**src/rtl/debug_pkg.sv**
```systemverilog
// Shared types and constants for the debug master bridge: FSM state encoding,
// debug register map and counter widths.
package debug_pkg;

  typedef enum logic [1:0] {
    StIdle,
    StReq,
    StRdWait,
    StResp
  } state_e;

  localparam logic [2:0] AddrReg0 = 3'd0;
  localparam logic [2:0] AddrReg1 = 3'd1;
  localparam logic [2:0] AddrReg2 = 3'd2;
  localparam logic [2:0] AddrData = 3'd3;

  localparam int unsigned TimeoutCntW = 16;
  // READ_LATENCY is limited to 1..4, so the reload value READ_LATENCY-1 fits in 2 bits.
  localparam int unsigned LatCntW     = 2;

endpackage

```
**src/rtl/debug_master_bridge_if.sv**
```systemverilog
// Host-side command/response channel of the debug master bridge.
// The host drives the master modport; the bridge uses the slave modport.
interface debug_master_bridge_if;

  logic        cmd_valid;
  logic        cmd_ready;
  logic        cmd_write;
  logic [2:0]  cmd_addr;
  logic [31:0] cmd_wdata;
  logic        rsp_valid;
  logic        rsp_ready;
  logic [31:0] rsp_rdata;
  logic        rsp_error;

  modport master (
    output cmd_valid, cmd_write, cmd_addr, cmd_wdata, rsp_ready,
    input  cmd_ready, rsp_valid, rsp_rdata, rsp_error
  );

  modport slave (
    input  cmd_valid, cmd_write, cmd_addr, cmd_wdata, rsp_ready,
    output cmd_ready, rsp_valid, rsp_rdata, rsp_error
  );

endinterface

```
**src/rtl/debug_master_bridge.sv**
```systemverilog
// Converts single host commands into Avalon-MM master transfers, one outstanding
// command at a time, with fixed read latency and a waitrequest stall timeout.
module debug_master_bridge
  import debug_pkg::*;
#(
  parameter int unsigned READ_LATENCY = 1,
  parameter int unsigned TIMEOUT      = 255
) (
  input  logic                  CLK,
  input  logic                  RST,
  debug_master_bridge_if.slave  host,
  output logic                  chipselect_debug,
  output logic [2:0]            adress_debug,
  output logic                  write_debug,
  output logic [31:0]           writedata_debug,
  output logic                  read_debug,
  input  logic [31:0]           readdata_debug,
  input  logic                  waitrequest_debug
);

  localparam logic [TimeoutCntW-1:0] TimeoutVal = TimeoutCntW'(TIMEOUT);
  localparam logic [LatCntW-1:0]     LatInit    = LatCntW'(READ_LATENCY - 1);

  state_e                 state_q, state_d;
  logic                   write_q, write_d;
  logic [2:0]             addr_q, addr_d;
  logic [31:0]            wdata_q, wdata_d;
  logic [31:0]            rdata_q, rdata_d;
  logic                   error_q, error_d;
  logic [LatCntW-1:0]     lat_q, lat_d;
  logic [TimeoutCntW-1:0] tmo_q, tmo_d;

  always_ff @(posedge CLK or negedge RST) begin
    if (!RST) begin
      state_q <= StIdle;
      write_q <= 1'b0;
      addr_q  <= '0;
      wdata_q <= '0;
      rdata_q <= '0;
      error_q <= 1'b0;
      lat_q   <= '0;
      tmo_q   <= '0;
    end else begin
      state_q <= state_d;
      write_q <= write_d;
      addr_q  <= addr_d;
      wdata_q <= wdata_d;
      rdata_q <= rdata_d;
      error_q <= error_d;
      lat_q   <= lat_d;
      tmo_q   <= tmo_d;
    end
  end

  always_comb begin
    state_d = state_q;
    write_d = write_q;
    addr_d  = addr_q;
    wdata_d = wdata_q;
    rdata_d = rdata_q;
    error_d = error_q;
    lat_d   = lat_q;
    tmo_d   = tmo_q;

    unique case (state_q)
      StIdle: begin
        if (host.cmd_valid) begin
          write_d = host.cmd_write;
          addr_d  = host.cmd_addr;
          wdata_d = host.cmd_wdata;
          rdata_d = '0;
          error_d = 1'b0;
          tmo_d   = '0;
          state_d = StReq;
        end
      end
      StReq: begin
        // A slave releasing waitrequest always wins over an expiring stall count.
        if (!waitrequest_debug) begin
          if (write_q) begin
            state_d = StResp;
          end else begin
            lat_d   = LatInit;
            state_d = StRdWait;
          end
        end else begin
          tmo_d = tmo_q + 1'b1;
          if (tmo_d == TimeoutVal) begin
            error_d = 1'b1;
            state_d = StResp;
          end
        end
      end
      StRdWait: begin
        if (lat_q == '0) begin
          rdata_d = readdata_debug;
          state_d = StResp;
        end else begin
          lat_d = lat_q - 1'b1;
        end
      end
      StResp: begin
        if (host.rsp_ready) begin
          state_d = StIdle;
        end
      end
      default: state_d = StIdle;
    endcase
  end

  assign host.cmd_ready = (state_q == StIdle);
  assign host.rsp_valid = (state_q == StResp);
  assign host.rsp_rdata = rdata_q;
  assign host.rsp_error = error_q;

  assign chipselect_debug = (state_q == StReq);
  assign read_debug       = (state_q == StReq) && !write_q;
  assign write_debug      = (state_q == StReq) && write_q;
  assign adress_debug     = addr_q;
  assign writedata_debug  = wdata_q;

endmodule

```
**src/flat_wrapper.sv**
```systemverilog
// flat-port wrapper written by rule: the top's interface ports become plain ports
module debug_master_bridge_flat import debug_pkg::*;
#(
  parameter int unsigned READ_LATENCY = 1,
  parameter int unsigned TIMEOUT      = 255
)
  (CLK, RST, chipselect_debug, adress_debug, write_debug, writedata_debug, read_debug, readdata_debug, waitrequest_debug, host_cmd_valid, host_cmd_write, host_cmd_addr, host_cmd_wdata, host_rsp_ready, host_cmd_ready, host_rsp_valid, host_rsp_rdata, host_rsp_error);
  debug_master_bridge_if host_i ();
  input  logic CLK;
  input  logic RST;
  output logic chipselect_debug;
  output logic [2:0] adress_debug;
  output logic write_debug;
  output logic [31:0] writedata_debug;
  output logic read_debug;
  input  logic [31:0] readdata_debug;
  input  logic waitrequest_debug;
  input wire logic [$bits(host_i.cmd_valid)-1:0] host_cmd_valid;
  input wire logic [$bits(host_i.cmd_write)-1:0] host_cmd_write;
  input wire logic [$bits(host_i.cmd_addr)-1:0] host_cmd_addr;
  input wire logic [$bits(host_i.cmd_wdata)-1:0] host_cmd_wdata;
  input wire logic [$bits(host_i.rsp_ready)-1:0] host_rsp_ready;
  output wire logic [$bits(host_i.cmd_ready)-1:0] host_cmd_ready;
  output wire logic [$bits(host_i.rsp_valid)-1:0] host_rsp_valid;
  output wire logic [$bits(host_i.rsp_rdata)-1:0] host_rsp_rdata;
  output wire logic [$bits(host_i.rsp_error)-1:0] host_rsp_error;
  assign host_i.cmd_valid = host_cmd_valid;
  assign host_i.cmd_write = host_cmd_write;
  assign host_i.cmd_addr = host_cmd_addr;
  assign host_i.cmd_wdata = host_cmd_wdata;
  assign host_i.rsp_ready = host_rsp_ready;
  assign host_cmd_ready = host_i.cmd_ready;
  assign host_rsp_valid = host_i.rsp_valid;
  assign host_rsp_rdata = host_i.rsp_rdata;
  assign host_rsp_error = host_i.rsp_error;
  debug_master_bridge #(.READ_LATENCY(READ_LATENCY), .TIMEOUT(TIMEOUT)) u_core (.CLK(CLK), .RST(RST), .host(host_i), .chipselect_debug(chipselect_debug), .adress_debug(adress_debug), .write_debug(write_debug), .writedata_debug(writedata_debug), .read_debug(read_debug), .readdata_debug(readdata_debug), .waitrequest_debug(waitrequest_debug));
endmodule
```
**config.mk**
```make
export PLATFORM = ihp-sg13g2
export DESIGN_NAME = debug_master_bridge_flat
export DESIGN_NICKNAME = d
export VERILOG_FILES = /design/src/rtl/debug_pkg.sv /design/src/rtl/debug_master_bridge_if.sv /design/src/rtl/debug_master_bridge.sv /design/src/flat_wrapper.sv
export SDC_FILE = /design/constraint.sdc
export NUM_CORES = 1
export LEC_CHECK = 0
export ABC_CLOCK_PERIOD_IN_PS = 1500
export CORE_ASPECT_RATIO = 1.75
export CORE_UTILIZATION = 61
export CTS_CLUSTER_SIZE = 4
export DETAILED_ROUTE_END_ITERATION = 10
export DONT_BUFFER_PORTS = 1
export PLACE_DENSITY = 0.81
export SYNTH_ARGS = -nofsm -noshare
export SYNTH_HDL_FRONTEND = slang
export SYNTH_SLANG_ARGS = --single-unit
```
**constraint.sdc**
```tcl
create_clock -name CLK -period 1.5 [get_ports CLK]
set_clock_uncertainty 0.1 [all_clocks]
set_input_delay 0.075 -clock CLK [delete_from_list [all_inputs] [get_ports CLK]]
set_output_delay 0.075 -clock CLK [all_outputs]
set_load 0.005 [all_outputs]
```
### Word-level counts from Yosys, hierarchy flattened

Index checks and enable logic that the tools add are counted.

| word-level totals | value |
|---|---|
| flip-flop bits (word level) | 89 |
| input bits | 73 |
| output and inout port bits | 73 |
| logic and storage cells | 58 |

| operators by class | value |
|---|---|
| $add $sub $neg | 2 |
| eq/ne operators | 13 |
| multiplexer cells | 21 |
| reductions and logical operators | 14 |

Operators with widths:

| cell | count |
|---|---|
| two-way mux 32 bit | 2 |
| case mux 32 bit (2 select lines) | 1 |
| two-way mux 16 bit | 2 |
| case mux 16 bit (2 select lines) | 1 |
| adder 16 x 1 -> 16 bit, second input constant | 1 |
| equality test 16 x 8 -> 1 bit, second input constant | 1 |
| two-way mux 2 bit | 8 |
| AND reduction 4 bit | 3 |
| inequality test 2 bit, second input constant | 5 |
| case mux 2 bit (4 select lines) | 1 |
| inequality test 2 x 1 -> 1 bit, second input constant | 3 |
| AND reduction 3 bit | 2 |
| nonzero test 2 bit | 3 |
| equality test 2 bit, second input constant | 2 |
| zero test 2 bit | 2 |
| two-way mux 1 bit | 4 |
| case mux 2 bit (2 select lines) | 1 |
| inequality test 3 x 2 -> 1 bit, second input constant | 1 |
| equality test 2 x 1 -> 1 bit, second input constant | 1 |
| logical AND 1 bit | 2 |
| case mux 1 bit (2 select lines) | 1 |
| AND reduction 2 bit | 1 |
| subtractor 2 x 1 -> 2 bit, second input constant | 1 |
| zero test 1 bit | 1 |

### Depth between registers and ports, before layout

Gate-level depths: netlist of run 1.

| depth | value |
|---|---|
| word-level depth | 5 |
| gate-level depth with buffers | 8 |
| depth with buffers taken out | 5 |

### Worst setup path before layout of run 1

OpenSTA, ideal clock, no wires.

| path | value |
|---|---|
| kind | register -> register |
| start | register u_core.tmo_q[2] |
| end | register u_core.tmo_q[11] |
| setup time | 122 ps |
| data arrival time | 929 ps |
| required time | 1278 ps |
| slack | 349 ps |
| stages on the path, launching flop included | 8 |
| path through | dfrbpq_1 -> and4_1 -> buf_8 -> and4_2 -> buf_8 -> nand4_1 -> nand3_1 -> o21ai_1 |

| between the ends | value |
|---|---|
| cells in the longest elaborated chain, start to end | 3 |

Ends and longest elaborated chain:

| element | line | text |
|---|---|---|
| start, declared | debug_master_bridge.sv:31 | `logic [TimeoutCntW-1:0] tmo_q, tmo_d;` |
| start signal, assigned | debug_master_bridge.sv:51 | `tmo_q <= tmo_d;` |
| adder 16 x 1 -> 16 bit | debug_master_bridge.sv:87 | `tmo_d = tmo_q + 1'b1;` |
| two-way mux 16 bit | debug_master_bridge.sv:79 | `if (!waitrequest_debug) begin` |
| case mux 16 bit (2 select lines) | debug_master_bridge.sv:65 | `unique case (state_q)` |

No other way between the ends. The select of a mux whose other input is x is not followed.
A chain may end at the register's enable or synchronous reset.

### Worst setup path in the final report of run 1

| path | value |
|---|---|
| start | register u_core.state_q[0] |
| end | register u_core.write_q |

| between the ends | value |
|---|---|
| cells in the longest elaborated chain, start to end | 2 |

Ends and longest elaborated chain:

| element | line | text |
|---|---|---|
| start, declared | debug_master_bridge.sv:24 | `state_e state_q, state_d;` |
| start signal, assigned | debug_master_bridge.sv:35 | `state_q <= StIdle;` |
| start signal, assigned | debug_master_bridge.sv:44 | `state_q <= state_d;` |
| zero test 2 bit | debug_master_bridge.sv:65 |  |
| AND reduction 2 bit (no source line) | n/a |  |
| end signal, assigned | debug_master_bridge.sv:45 | `write_q <= write_d;` |
| end, declared | debug_master_bridge.sv:25 | `logic write_q, write_d;` |

No other way between the ends.

==> impl_metrics.py, run 1 <==
metrics = {
    "floorplanning": {
        "die-area_um2": 20700,
        "tap_cells": 0,
        "rows": 37,
        "die_w_um": 116,
        "die_height_um": 178,
        "core_um2": 11300,
        "start_util_pct": 62.5,
        "boundaryPins": 146,
    },
    "place": {
        "gp_routability_congestion": 0.560,
        "pre_cts_ws_ps": 234,
        "dp_hpwl_um": 10600,
        "dp.cells": 368,
        "portBuffers": 0,
        "postPlaceCellArea_um2": 7100,
    },
    "sta": {
        "worstMarginPinSlew_ps": 238,
        "rsz0062_at_grt": "false",
        "finalSetupTns_ps": 0,
        "max_freq_mhz": 720,
        "setup_viol": 0,
        "min_period_ps": 1390,
        "final_hold_viol_count": 89,
        "hold-worst-slack_ps": -215,
        "fin_crit_sh_pct": 92.6,
        "slew_viol_final": 0,
        "drv_fanout": 1,
        "setup_ws_ps": 112,
        "max_slew_margin_pct": 90.5,
    },
    "synthesis": {
        "syn_area_um2": 7090,
        "ys_seq_area_share_pct": 61.5,
        "synth_fp_nets": 427,
        "synth-seq-cells": 89,
        "ys_top_cells_by_area": "dfrbpq_1, mux2_1, nand2_1, o21ai_1, buf_8",
        "ys_types": 30,
        "syn_avg_cell_area_um2": 20.0,
        "ys.warnings.count": 1,
        "synth_cells": 354,
        "synth_top_area_share_pct": 61.5,
        "yosys.area.top_type": "dfrbpq_1",
    },
    "drt": {
        "drtPass1Iterations": 4,
        "vias_per_cell": 6.76,
        "metal4RoutedLength_um": 1010,
        "ant_nets": 0,
        "wire_per_inst_um": 36.3,
        "drtIter0Drc": 222,
        "drc": 0,
        "wirelength_um": 16800,
        "wl_metal2_um": 9660,
        "wl_metal3_um": 6140,
        "vias": 3138,
    },
    "global_route": {
        "grt_pass1_vias": 3137,
        "antenna_found_initial": 0,
        "grt_pass1_wl_um": 25200,
        "grt_overflow": 0,
        "grt_max_degree": 90,
        "track_usage_pct": 11.6,
    },
    "worst_setup_path": {
        "path_class": "flop to flop",
        "r2r_start": "u_core.state_q[0]",
        "cp.arrival_ps": 1460,
        "r2r_slack_ps": 110,
        "worstPathRequired_ps": 1570,
        "worst_setup_path_end_kind": "flop",
        "r2r.worst_path.cells": 5,
        "r2r-end": "u_core.write_q",
        "start_kind": "flop",
        "crit_fanout": 5,
    },
    "pwr": {
        "irDropWorstVdd_uv": 20900,
        "power_density_nw_per_um2": 983,
        "leakage_nw": 238,
    },
    "finish": {
        "num_antenna_cells": 0,
        "layout.nets": 532,
        "drive_gt1_share_pct": 6.03,
        "fin_area_um2": 9060,
        "fill_cells": 367,
        "areaGrowthSynthToFinish_pct": 27.8,
        "final_cells": 464,
    },
    "clocking": {
        "cts_max_path_buffers": 2,
        "numCtsBuffers": 17,
        "cts.clk_slew.worst_paths_ps": 30,
        "cts_tree": "done",
        "cts.sinks": 89,
        "cts_root_buf": "buf_8",
        "cts_setup_buffers": 0,
        "clkLatencyLatePin_ps": 290,
        "ctsResizeCount": 0,
        "h-tree-depth": 4,
        "ctsHoldBuffers": 72,
    },
    "min_path": {
        "holdCritPathClass": "input port to async pin",
    },
    "outcome": {
        "status": "complete, but fails checks",
        "violations": "negative hold slack, max-fanout violations",
    },
    "job": {
        "drv_cap": 0,
    },
}
-- placed cells by master, fill, tap and decap left out, types with 2 or more instances in the layout --
cell type,instances
inv_1,14
dfrbpq_1,89
a22oi_1,4
xnor2_1,3
nor2_1,14
nand2b_1,7
nor3_1,5
buf_16,16
nand2_1,76
buf_4,3
buf_2,4
a21oi_1,7
nand3_1,11
nand4_1,3
nor4_1,2
dlygate4sd3_1,72
buf_1,29
and2_1,9
xor2_1,3
o21ai_1,45
mux2_1,37
-- cell type report --
class	count	area, µm²	area share (%)
inverter	7	38.1	0.421
timing repair buffer	108	1470	16.2
clock buffer	17	749	8.27
sequential	89	4360	48.1
clock inverter	7	38.1	0.421
multi-input combinational	236	2410	26.6
-- metal layers --
metal	GRT usage (%)	part of all wire, %	up-vias
Metal1	-	-	1487
Metal2	34.5	57	1505
Metal3	14.1	36	144
Metal4	0.750	6.0	2
Metal5	0	0.11	-
-- critical path, cell delays in order, from the launching register on --
cell,delay (ps)
dfrbpq_1,200
nor2_1,90
buf_1,140
and2_1,170
mux2_1,180
dlygate4sd3_1,380
-- worst max path at each step --
stage                       from                         to  slack, ps
6_report       u_core.state_q[0]             u_core.write_q        110
4_1_cts        u_core.state_q[1]             u_core.write_q        120
3_3_place_gp   u_core.state_q[1]  u_core.writedata_debug[9]        270
3_5_place_dp     u_core.tmo_q[2]           u_core.tmo_q[11]        230
5_1_grt        u_core.state_q[1]             u_core.write_q         50
2_1_floorplan    u_core.tmo_q[2]           u_core.tmo_q[11]        350
-- cells in the mapped netlist --
| cell | number |
|---|---|
| a21o_1 | 1 |
| a21oi_1 | 7 |
| a22oi_1 | 4 |
| and2_1 | 9 |
| and3_1 | 1 |
| and4_1 | 1 |
| and4_2 | 1 |
| buf_1 | 3 |
| buf_2 | 11 |
| buf_4 | 3 |
| buf_8 | 5 |
| dfrbpq_1 | 89 |
| inv_1 | 7 |
| mux2_1 | 37 |
| mux2_2 | 1 |
| nand2_1 | 76 |
| nand2b_1 | 7 |
| nand3_1 | 11 |
| nand3b_1 | 1 |
| nand4_1 | 3 |
| nor2_1 | 14 |
| nor2_2 | 1 |
| nor2b_1 | 1 |
| nor2b_2 | 1 |
| nor3_1 | 5 |
| nor4_1 | 2 |
| o21ai_1 | 45 |
| or4_1 | 1 |
| xnor2_1 | 3 |
| xor2_1 | 3 |
-- flip-flops by register name, summed over array words and instances (netlist names) --
signal,count
u_core.writedata_debug,32
u_core.write_q,1
u_core.host.rsp_rdata,32
u_core.lat_q,2
u_core.tmo_q,16
u_core.adress_debug,3
u_core.state_q,2
u_core.host.rsp_error,1
-- cell families (layout without fill, tap and decap cells) --
family | Yosys count | in the layout | share of synthesized area [%]
flip-flops | 89 | 89 | 61.5
buffers and inverters | 29 | 139 | 4.53
AND/OR/NAND/NOR | 135 | 135 | 15.5
AO/OA/AOI/OAI | 57 | 57 | 7.45
XOR/XNOR | 6 | 6 | 1.23
multiplexers | 38 | 38 | 9.75
-- power breakdown --
part           switching [W]  internal, W  total, W
Clock               0.000726      0.00161   0.00233
Combinational       0.000788     0.000794   0.00158
Sequential          0.000528      0.00447   0.00499
Total                0.00204      0.00687   0.00891
-- stage by stage --
stage	total power (W)	utilization [%]	hold WS (ps)
2_1_floorplan	0.00587	-	70.6
3_3_place_gp	0.00625	62.5	72.6
3_5_place_dp	0.00633	62.5	75.1
4_1_cts	0.00880	79.8	-208
5_1_grt	0.00924	79.8	-214
6_report	0.00891	79.8	-215
(Power assumes the default switching activity.)
==> run 2: changes to the inputs <==
CORE_MARGIN = 18   (was default)
GPL_TIMING_DRIVEN = 0   (was default)
==> run 2 against run 1 <==
  * The flow still finishes with violations (negative hold slack, max-fanout violations)
  * Cell count up 1.1%
  * Sequential share of layout area fell by 0.97 points
  * Critical path depth grew 3
  * Core utilization grew 1.6 points
  * Combinational power rose by 6%
  * Fmax shrank 2.1%
  * Die area is 1.4% higher
  * Largest power group unchanged
==> impl_metrics.py, run 2 (synthesis results as in run 1) <==
metrics = {
    "finish": {
        "drive_gt1_share_pct": 11.7,
        "final_cells": 469,
        "most-common-layout-cells": "dfrbpq_1, nand2_1, dlygate4sd3_1",
        "layout_commonest_cell": "dfrbpq_1",
        "num_antenna_cells": 0,
        "areaGrowthSynthToFinish_pct": 30.4,
        "fin_area_um2": 9250,
        "layout.nets": 537,
    },
    "place": {
        "postPlaceCellArea_um2": 7220,
        "dp_hpwl_um": 10600,
        "dp.cells": 372,
        "portBuffers": 0,
        "gp_routability_congestion": 0.578,
    },
    "sta": {
        "worstMarginPinSlew_ps": 223,
        "setup_viol": 0,
        "finalSetupTns_ps": 0,
        "drv_fanout": 1,
        "max_freq_mhz": 705,
        "slew_viol_final": 0,
        "hold-worst-slack_ps": -217,
        "fin_crit_sh_pct": 94.6,
        "min_period_ps": 1420,
        "max_slew_margin_pct": 91.1,
        "final_hold_viol_count": 89,
    },
    "floorplanning": {
        "boundaryPins": 146,
        "die-area_um2": 21000,
        "rows": 37,
        "tap_cells": 0,
        "start_util_pct": 62.5,
        "die_height_um": 179,
        "core_um2": 11300,
        "die_w_um": 117,
    },
    "clocking": {
        "ctsHoldBuffers": 71,
        "cts.sinks": 89,
        "cts_root_buf": "buf_8",
        "cts.clk_slew.worst_paths_ps": 30,
        "cts_max_path_buffers": 2,
        "clkLatencyLatePin_ps": 290,
        "cts_tree": "done",
        "numCtsBuffers": 17,
        "h-tree-depth": 4,
    },
    "drt": {
        "ant_nets": 0,
        "vias": 3091,
        "drtPass1Iterations": 4,
        "drtIter0Drc": 129,
        "vias_per_cell": 6.59,
        "drc": 0,
        "wire_per_inst_um": 34.1,
        "wirelength_um": 16000,
    },
    "pwr": {
        "power_density_nw_per_um2": 968,
        "leakage_nw": 229,
        "irDropWorstVdd_uv": 5140,
        "power_w": 0.00895,
    },
    "job": {
        "drv_cap": 0,
    },
    "global_route": {
        "grt_overflow": 0,
        "grt_pass1_vias": 3023,
        "track_usage_pct": 10.7,
        "grt_max_degree": 90,
        "antenna_found_initial": 0,
        "grt_pass1_wl_um": 23700,
    },
    "outcome": {
        "status": "complete, but fails checks",
        "violations": "negative hold slack, max-fanout violations",
    },
    "worst_setup_path": {
        "cp_slowest_cell": "dfrbpq_1",
        "path_class": "flop to flop",
        "worst_setup_path_end_kind": "flop",
        "crit_top_cell": "buf_8",
        "worstPathRequired_ps": 1570,
        "path_cells": "buf_8, buf_2, nor2b_2, and2_2, buf_8, buf_4, nand3_1, a22oi_1",
        "worst_path_largest_cell_delay_ps": 210,
        "crit_fanout": 8,
        "start_kind": "flop",
        "cp.arrival_ps": 1490,
    },
    "min_path": {
        "holdCritPathClass": "input port to async pin",
    },
}
## run 2: path summary, 6_finish.rpt
check	start	to	slack [ps]	cells past startpoint
min	RST	u_core.host.rsp_rdata[9]	-220	0
max reg2reg	u_core.state_q[0]	u_core.tmo_q[12]	80	8
max in group asynchronous	RST	u_core.host.rsp_rdata[27]	1460	0
max	u_core.state_q[0]	u_core.tmo_q[12]	80	8
min in group CLK	host_cmd_valid	u_core.host.rsp_rdata[1]	40	5
min reg2reg	u_core.host.rsp_rdata[9]	u_core.host.rsp_rdata[9]	210	2
## run 2: final cells by class
cell class / count / area [µm²]
Buffer: 22 / 283
Clock buffer: 17 / 749
Clock inverter: 7 / 38.1
Fill cell: 366 / 2100
Inverter: 7 / 38.1
Multi-Input combinational cell: 236 / 2420
Sequential cell: 89 / 4360
Timing Repair Buffer: 91 / 1360
## run 2: power breakdown
part,switching [W],internal (W)
sequential,0.000505,0.00447
combinational,0.000764,0.000902
clock,0.000710,0.00161
## run 2: routing by layer
layer | track usage [%] | routed length (µm) | vias up
Metal5 | 0 | 0 | -
Metal1 | - | - | 1497
Metal3 | 13.6 | 5820 | 115
Metal4 | 1.02 | 935 | 0
Metal2 | 30.8 | 9220 | 1479
## run 2: what timing repair did
action | in CTS | in global routing
pin swaps | 2 | 2
gates cloned | 0 | 0
endpoints found under the setup margin | 46 | 45
setup buffers | 0 | 1
gates resized for setup | 12 | 9
hold endpoints to repair | 166 | 89
## run 2: metrics by stage
step	util, %	setup slack, ps	hold slack [ps]
after floorplan	-	349	70.6
after global placement	62.5	303	72.7
after detailed placement	63.6	-296	76.3
after CTS	81.0	3.58	-200
after global routing	81.5	-2.51	-225
final	81.5	81.4	-217
## run 2: worst max-delay path, delay by kind of cell (launching register included)
kind            cells  cell delay [ps]
simple gates        3              490
buf+inv             4              380
flops               1              210
compound gates      1              110
==> run 3: changes to the inputs <==
CELL_PAD_IN_SITES_DETAIL_PLACEMENT = 0   (was default)
CELL_PAD_IN_SITES_GLOBAL_PLACEMENT = 1   (was default)
CORE_UTILIZATION = 48   (was 61)
PLACE_DENSITY = default   (was 0.81)
PLACE_DENSITY_LB_ADDON = 0.1   (was default)
TNS_END_PERCENT = 50   (was default)
==> run 3 against run 2 <==
  * The run still ends with negative hold slack, max-fanout violations unresolved
  * Worst setup slack worse by 18 ps
  * Fmax is 1.3% lower
  * Core utilization is 17 points lower
  * Via count is 5.7% lower
  * Critical path depth is 1 lower
  * Global-route usage is 2.2 points lower
  * Cell count is 0.21% higher
  * Combinational power hardly changed
  * Critical endpoint is now u_core.tmo_q[10]
  * First-iteration DRC count is 8.5% higher
  * Design area is 0.22% higher
==> impl_metrics.py, run 3 (synthesis results as in run 1) <==
metrics = {
    "worst_setup_path": {
        "path_class": "flop to flop",
        "worst_setup_path_end_kind": "flop",
        "cp_slowest_cell": "dfrbpq_1",
        "r2r_start": "u_core.tmo_q[2]",
        "worst_path_largest_cell_delay_ps": 210,
        "crit_fanout": 8,
        "crit_top_cell": "buf_8",
        "r2r.worst_path.cells": 7,
        "crit_buf_inv": 3,
        "r2r_slack_ps": 60,
        "worstPathRequired_ps": 1560,
        "critical-path-top-delay-family": "simple AND/OR/NAND/NOR gates",
        "path_cells": "and4_1, buf_8, and4_2, buf_8, buf_1, nand3_1, o21ai_1",
        "start_kind": "flop",
        "cp.arrival_ps": 1500,
        "r2r-end": "u_core.tmo_q[10]",
    },
    "pwr": {
        "p_int_w": 0.00700,
        "pwr-share-comb_pct": 18.5,
        "power_density_nw_per_um2": 964,
        "clkPwrFrac_pct": 26.1,
        "power_w": 0.00893,
        "leakage_nw": 409,
        "p_seq_share_pct": 55.4,
        "p_sw_w": 0.00193,
        "irDropWorstVdd_uv": 9920,
        "power_switching_share_pct": 21.6,
    },
    "floorplanning": {
        "core_um2": 14500,
        "die-area_um2": 25200,
        "start_util_pct": 49.0,
        "boundaryPins": 146,
        "rows": 42,
        "tap_cells": 0,
        "die_height_um": 197,
        "die_w_um": 128,
    },
    "outcome": {
        "violations": "negative hold slack, max-fanout violations",
        "status": "complete, but fails checks",
    },
    "finish": {
        "num_antenna_cells": 0,
        "drive_gt1_share_pct": 12.1,
        "areaGrowthSynthToFinish_pct": 30.7,
        "layout.nets": 538,
        "fin_area_um2": 9270,
        "layout_commonest_cell": "dfrbpq_1",
        "fill_cells": 677,
        "most-common-layout-cells": "dfrbpq_1, nand2_1, dlygate4sd3_1",
    },
    "sta": {
        "min_period_ps": 1440,
        "hold-worst-slack_ps": -215,
        "rsz0062_at_grt": "false",
        "max_freq_mhz": 696,
        "drv_fanout": 1,
        "final_hold_viol_count": 89,
        "worstMarginPinSlew_ps": 228,
        "fin_crit_sh_pct": 95.8,
        "max_slew_margin_pct": 90.9,
        "setup_ws_ps": 63.1,
        "slew_viol_final": 0,
        "setup_viol": 0,
    },
    "clocking": {
        "cts_max_path_buffers": 2,
        "clkLatencyLatePin_ps": 300,
        "cts.clk_slew.worst_paths_ps": 30,
        "ctsHoldBuffers": 72,
        "cts_root_buf": "buf_8",
        "cts.sinks": 89,
        "cts_tree": "done",
        "numCtsBuffers": 17,
        "h-tree-depth": 4,
    },
    "global_route": {
        "grt_pass1_vias": 3074,
        "grt_max_degree": 90,
        "grt_pass1_wl_um": 22800,
        "antenna_found_initial": 0,
        "use_metal2_pct": 23.4,
        "metal4_usage_pct": 0.257,
        "track_usage_pct": 8.52,
        "top_usage_layer": "Metal2",
        "grt_overflow": 0,
        "metal3_usage_pct": 11.7,
    },
    "place": {
        "portBuffers": 0,
        "dp_hpwl_um": 10800,
        "postPlaceCellArea_um2": 7230,
        "pre_cts_ws_ps": -336,
        "gp_routability_congestion": 0.580,
    },
    "drt": {
        "drtPass1Iterations": 5,
        "wire_per_inst_um": 32.5,
        "drc": 0,
        "drtIter0Drc": 140,
        "wirelength_um": 15300,
        "vias_per_cell": 6.20,
        "ant_nets": 0,
        "vias": 2914,
    },
    "job": {
        "drv_cap": 0,
    },
    "min_path": {
        "holdCritPathClass": "input port to async pin",
    },
}
==> run 3: cell count changes in the layout (fill, tap and decap cells not counted) <==
cell           before  now
dfrbpq_2            0    1
dlygate4sd3_1      71   72
dfrbpq_1           89   88
buf_2              17   18
buf_1              11   10
==> run 3: power by group through the flow <==
stage	Clock [W]	Combinational (W)	Sequential (W)
2_1_floorplan	0	0.00112	0.00475
3_3_place_gp	0	0.00132	0.00499
3_5_place_dp	0	0.00144	0.00498
4_1_cts	0.00238	0.00160	0.00497
5_1_grt	0.00246	0.00182	0.00503
6_report	0.00233	0.00165	0.00494
==> run 3: per-stage QoR <==
stage,cells,TNS (ps),utilization [%],hold WS [ps]
6_report,470,0,64.0,-215
5_1_grt,470,0,64.0,-229
4_1_cts,470,0,63.7,-208
3_5_place_dp,373,-6260,49.9,76.3
3_3_place_gp,354,0,49.0,71.8
2_1_floorplan,354,0,-,70.6
==> run 3: final cells by class <==
class,count,area [µm²],area share (%)
buffer,22,283,3.05
clock buffer,17,749,8.09
clock inverter,7,38.1,0.411
inverter,7,38.1,0.411
multi-input combinational,236,2420,26.1
sequential,89,4360,47.1
timing repair buffer,92,1380,14.9
==> run 3: how the worst max path moves through the flow <==
stage                           start  slack, ps  cells after the start                   endpoint
global placement    u_core.state_q[1]        240                      7  u_core.writedata_debug[2]
finish                u_core.tmo_q[2]         60                      7           u_core.tmo_q[10]
floorplan             u_core.tmo_q[2]        350                      7           u_core.tmo_q[11]
global route          u_core.tmo_q[2]          2                      7           u_core.tmo_q[10]
CTS                 u_core.state_q[0]          7                      8           u_core.tmo_q[10]
detailed placement  u_core.state_q[1]       -340                     10  u_core.writedata_debug[2]
==> run 3: timing repair <==
action | 4_1_cts | 5_1_grt
cloned | 0 | 0
pin swaps | 1 | 3
endpoints found under the setup margin | 52 | 40
hold endpoints to repair | 167 | 89
gates resized for setup | 11 | 12
setup buffers | 1 | 0
==> run 3: metal layers <==
layer,vias up,share of wire (%),wire length [µm]
Metal5,-,0.039,6
Metal1,1504,-,-
Metal2,1369,60,9150
Metal3,39,38,5880
Metal4,2,1.6,250
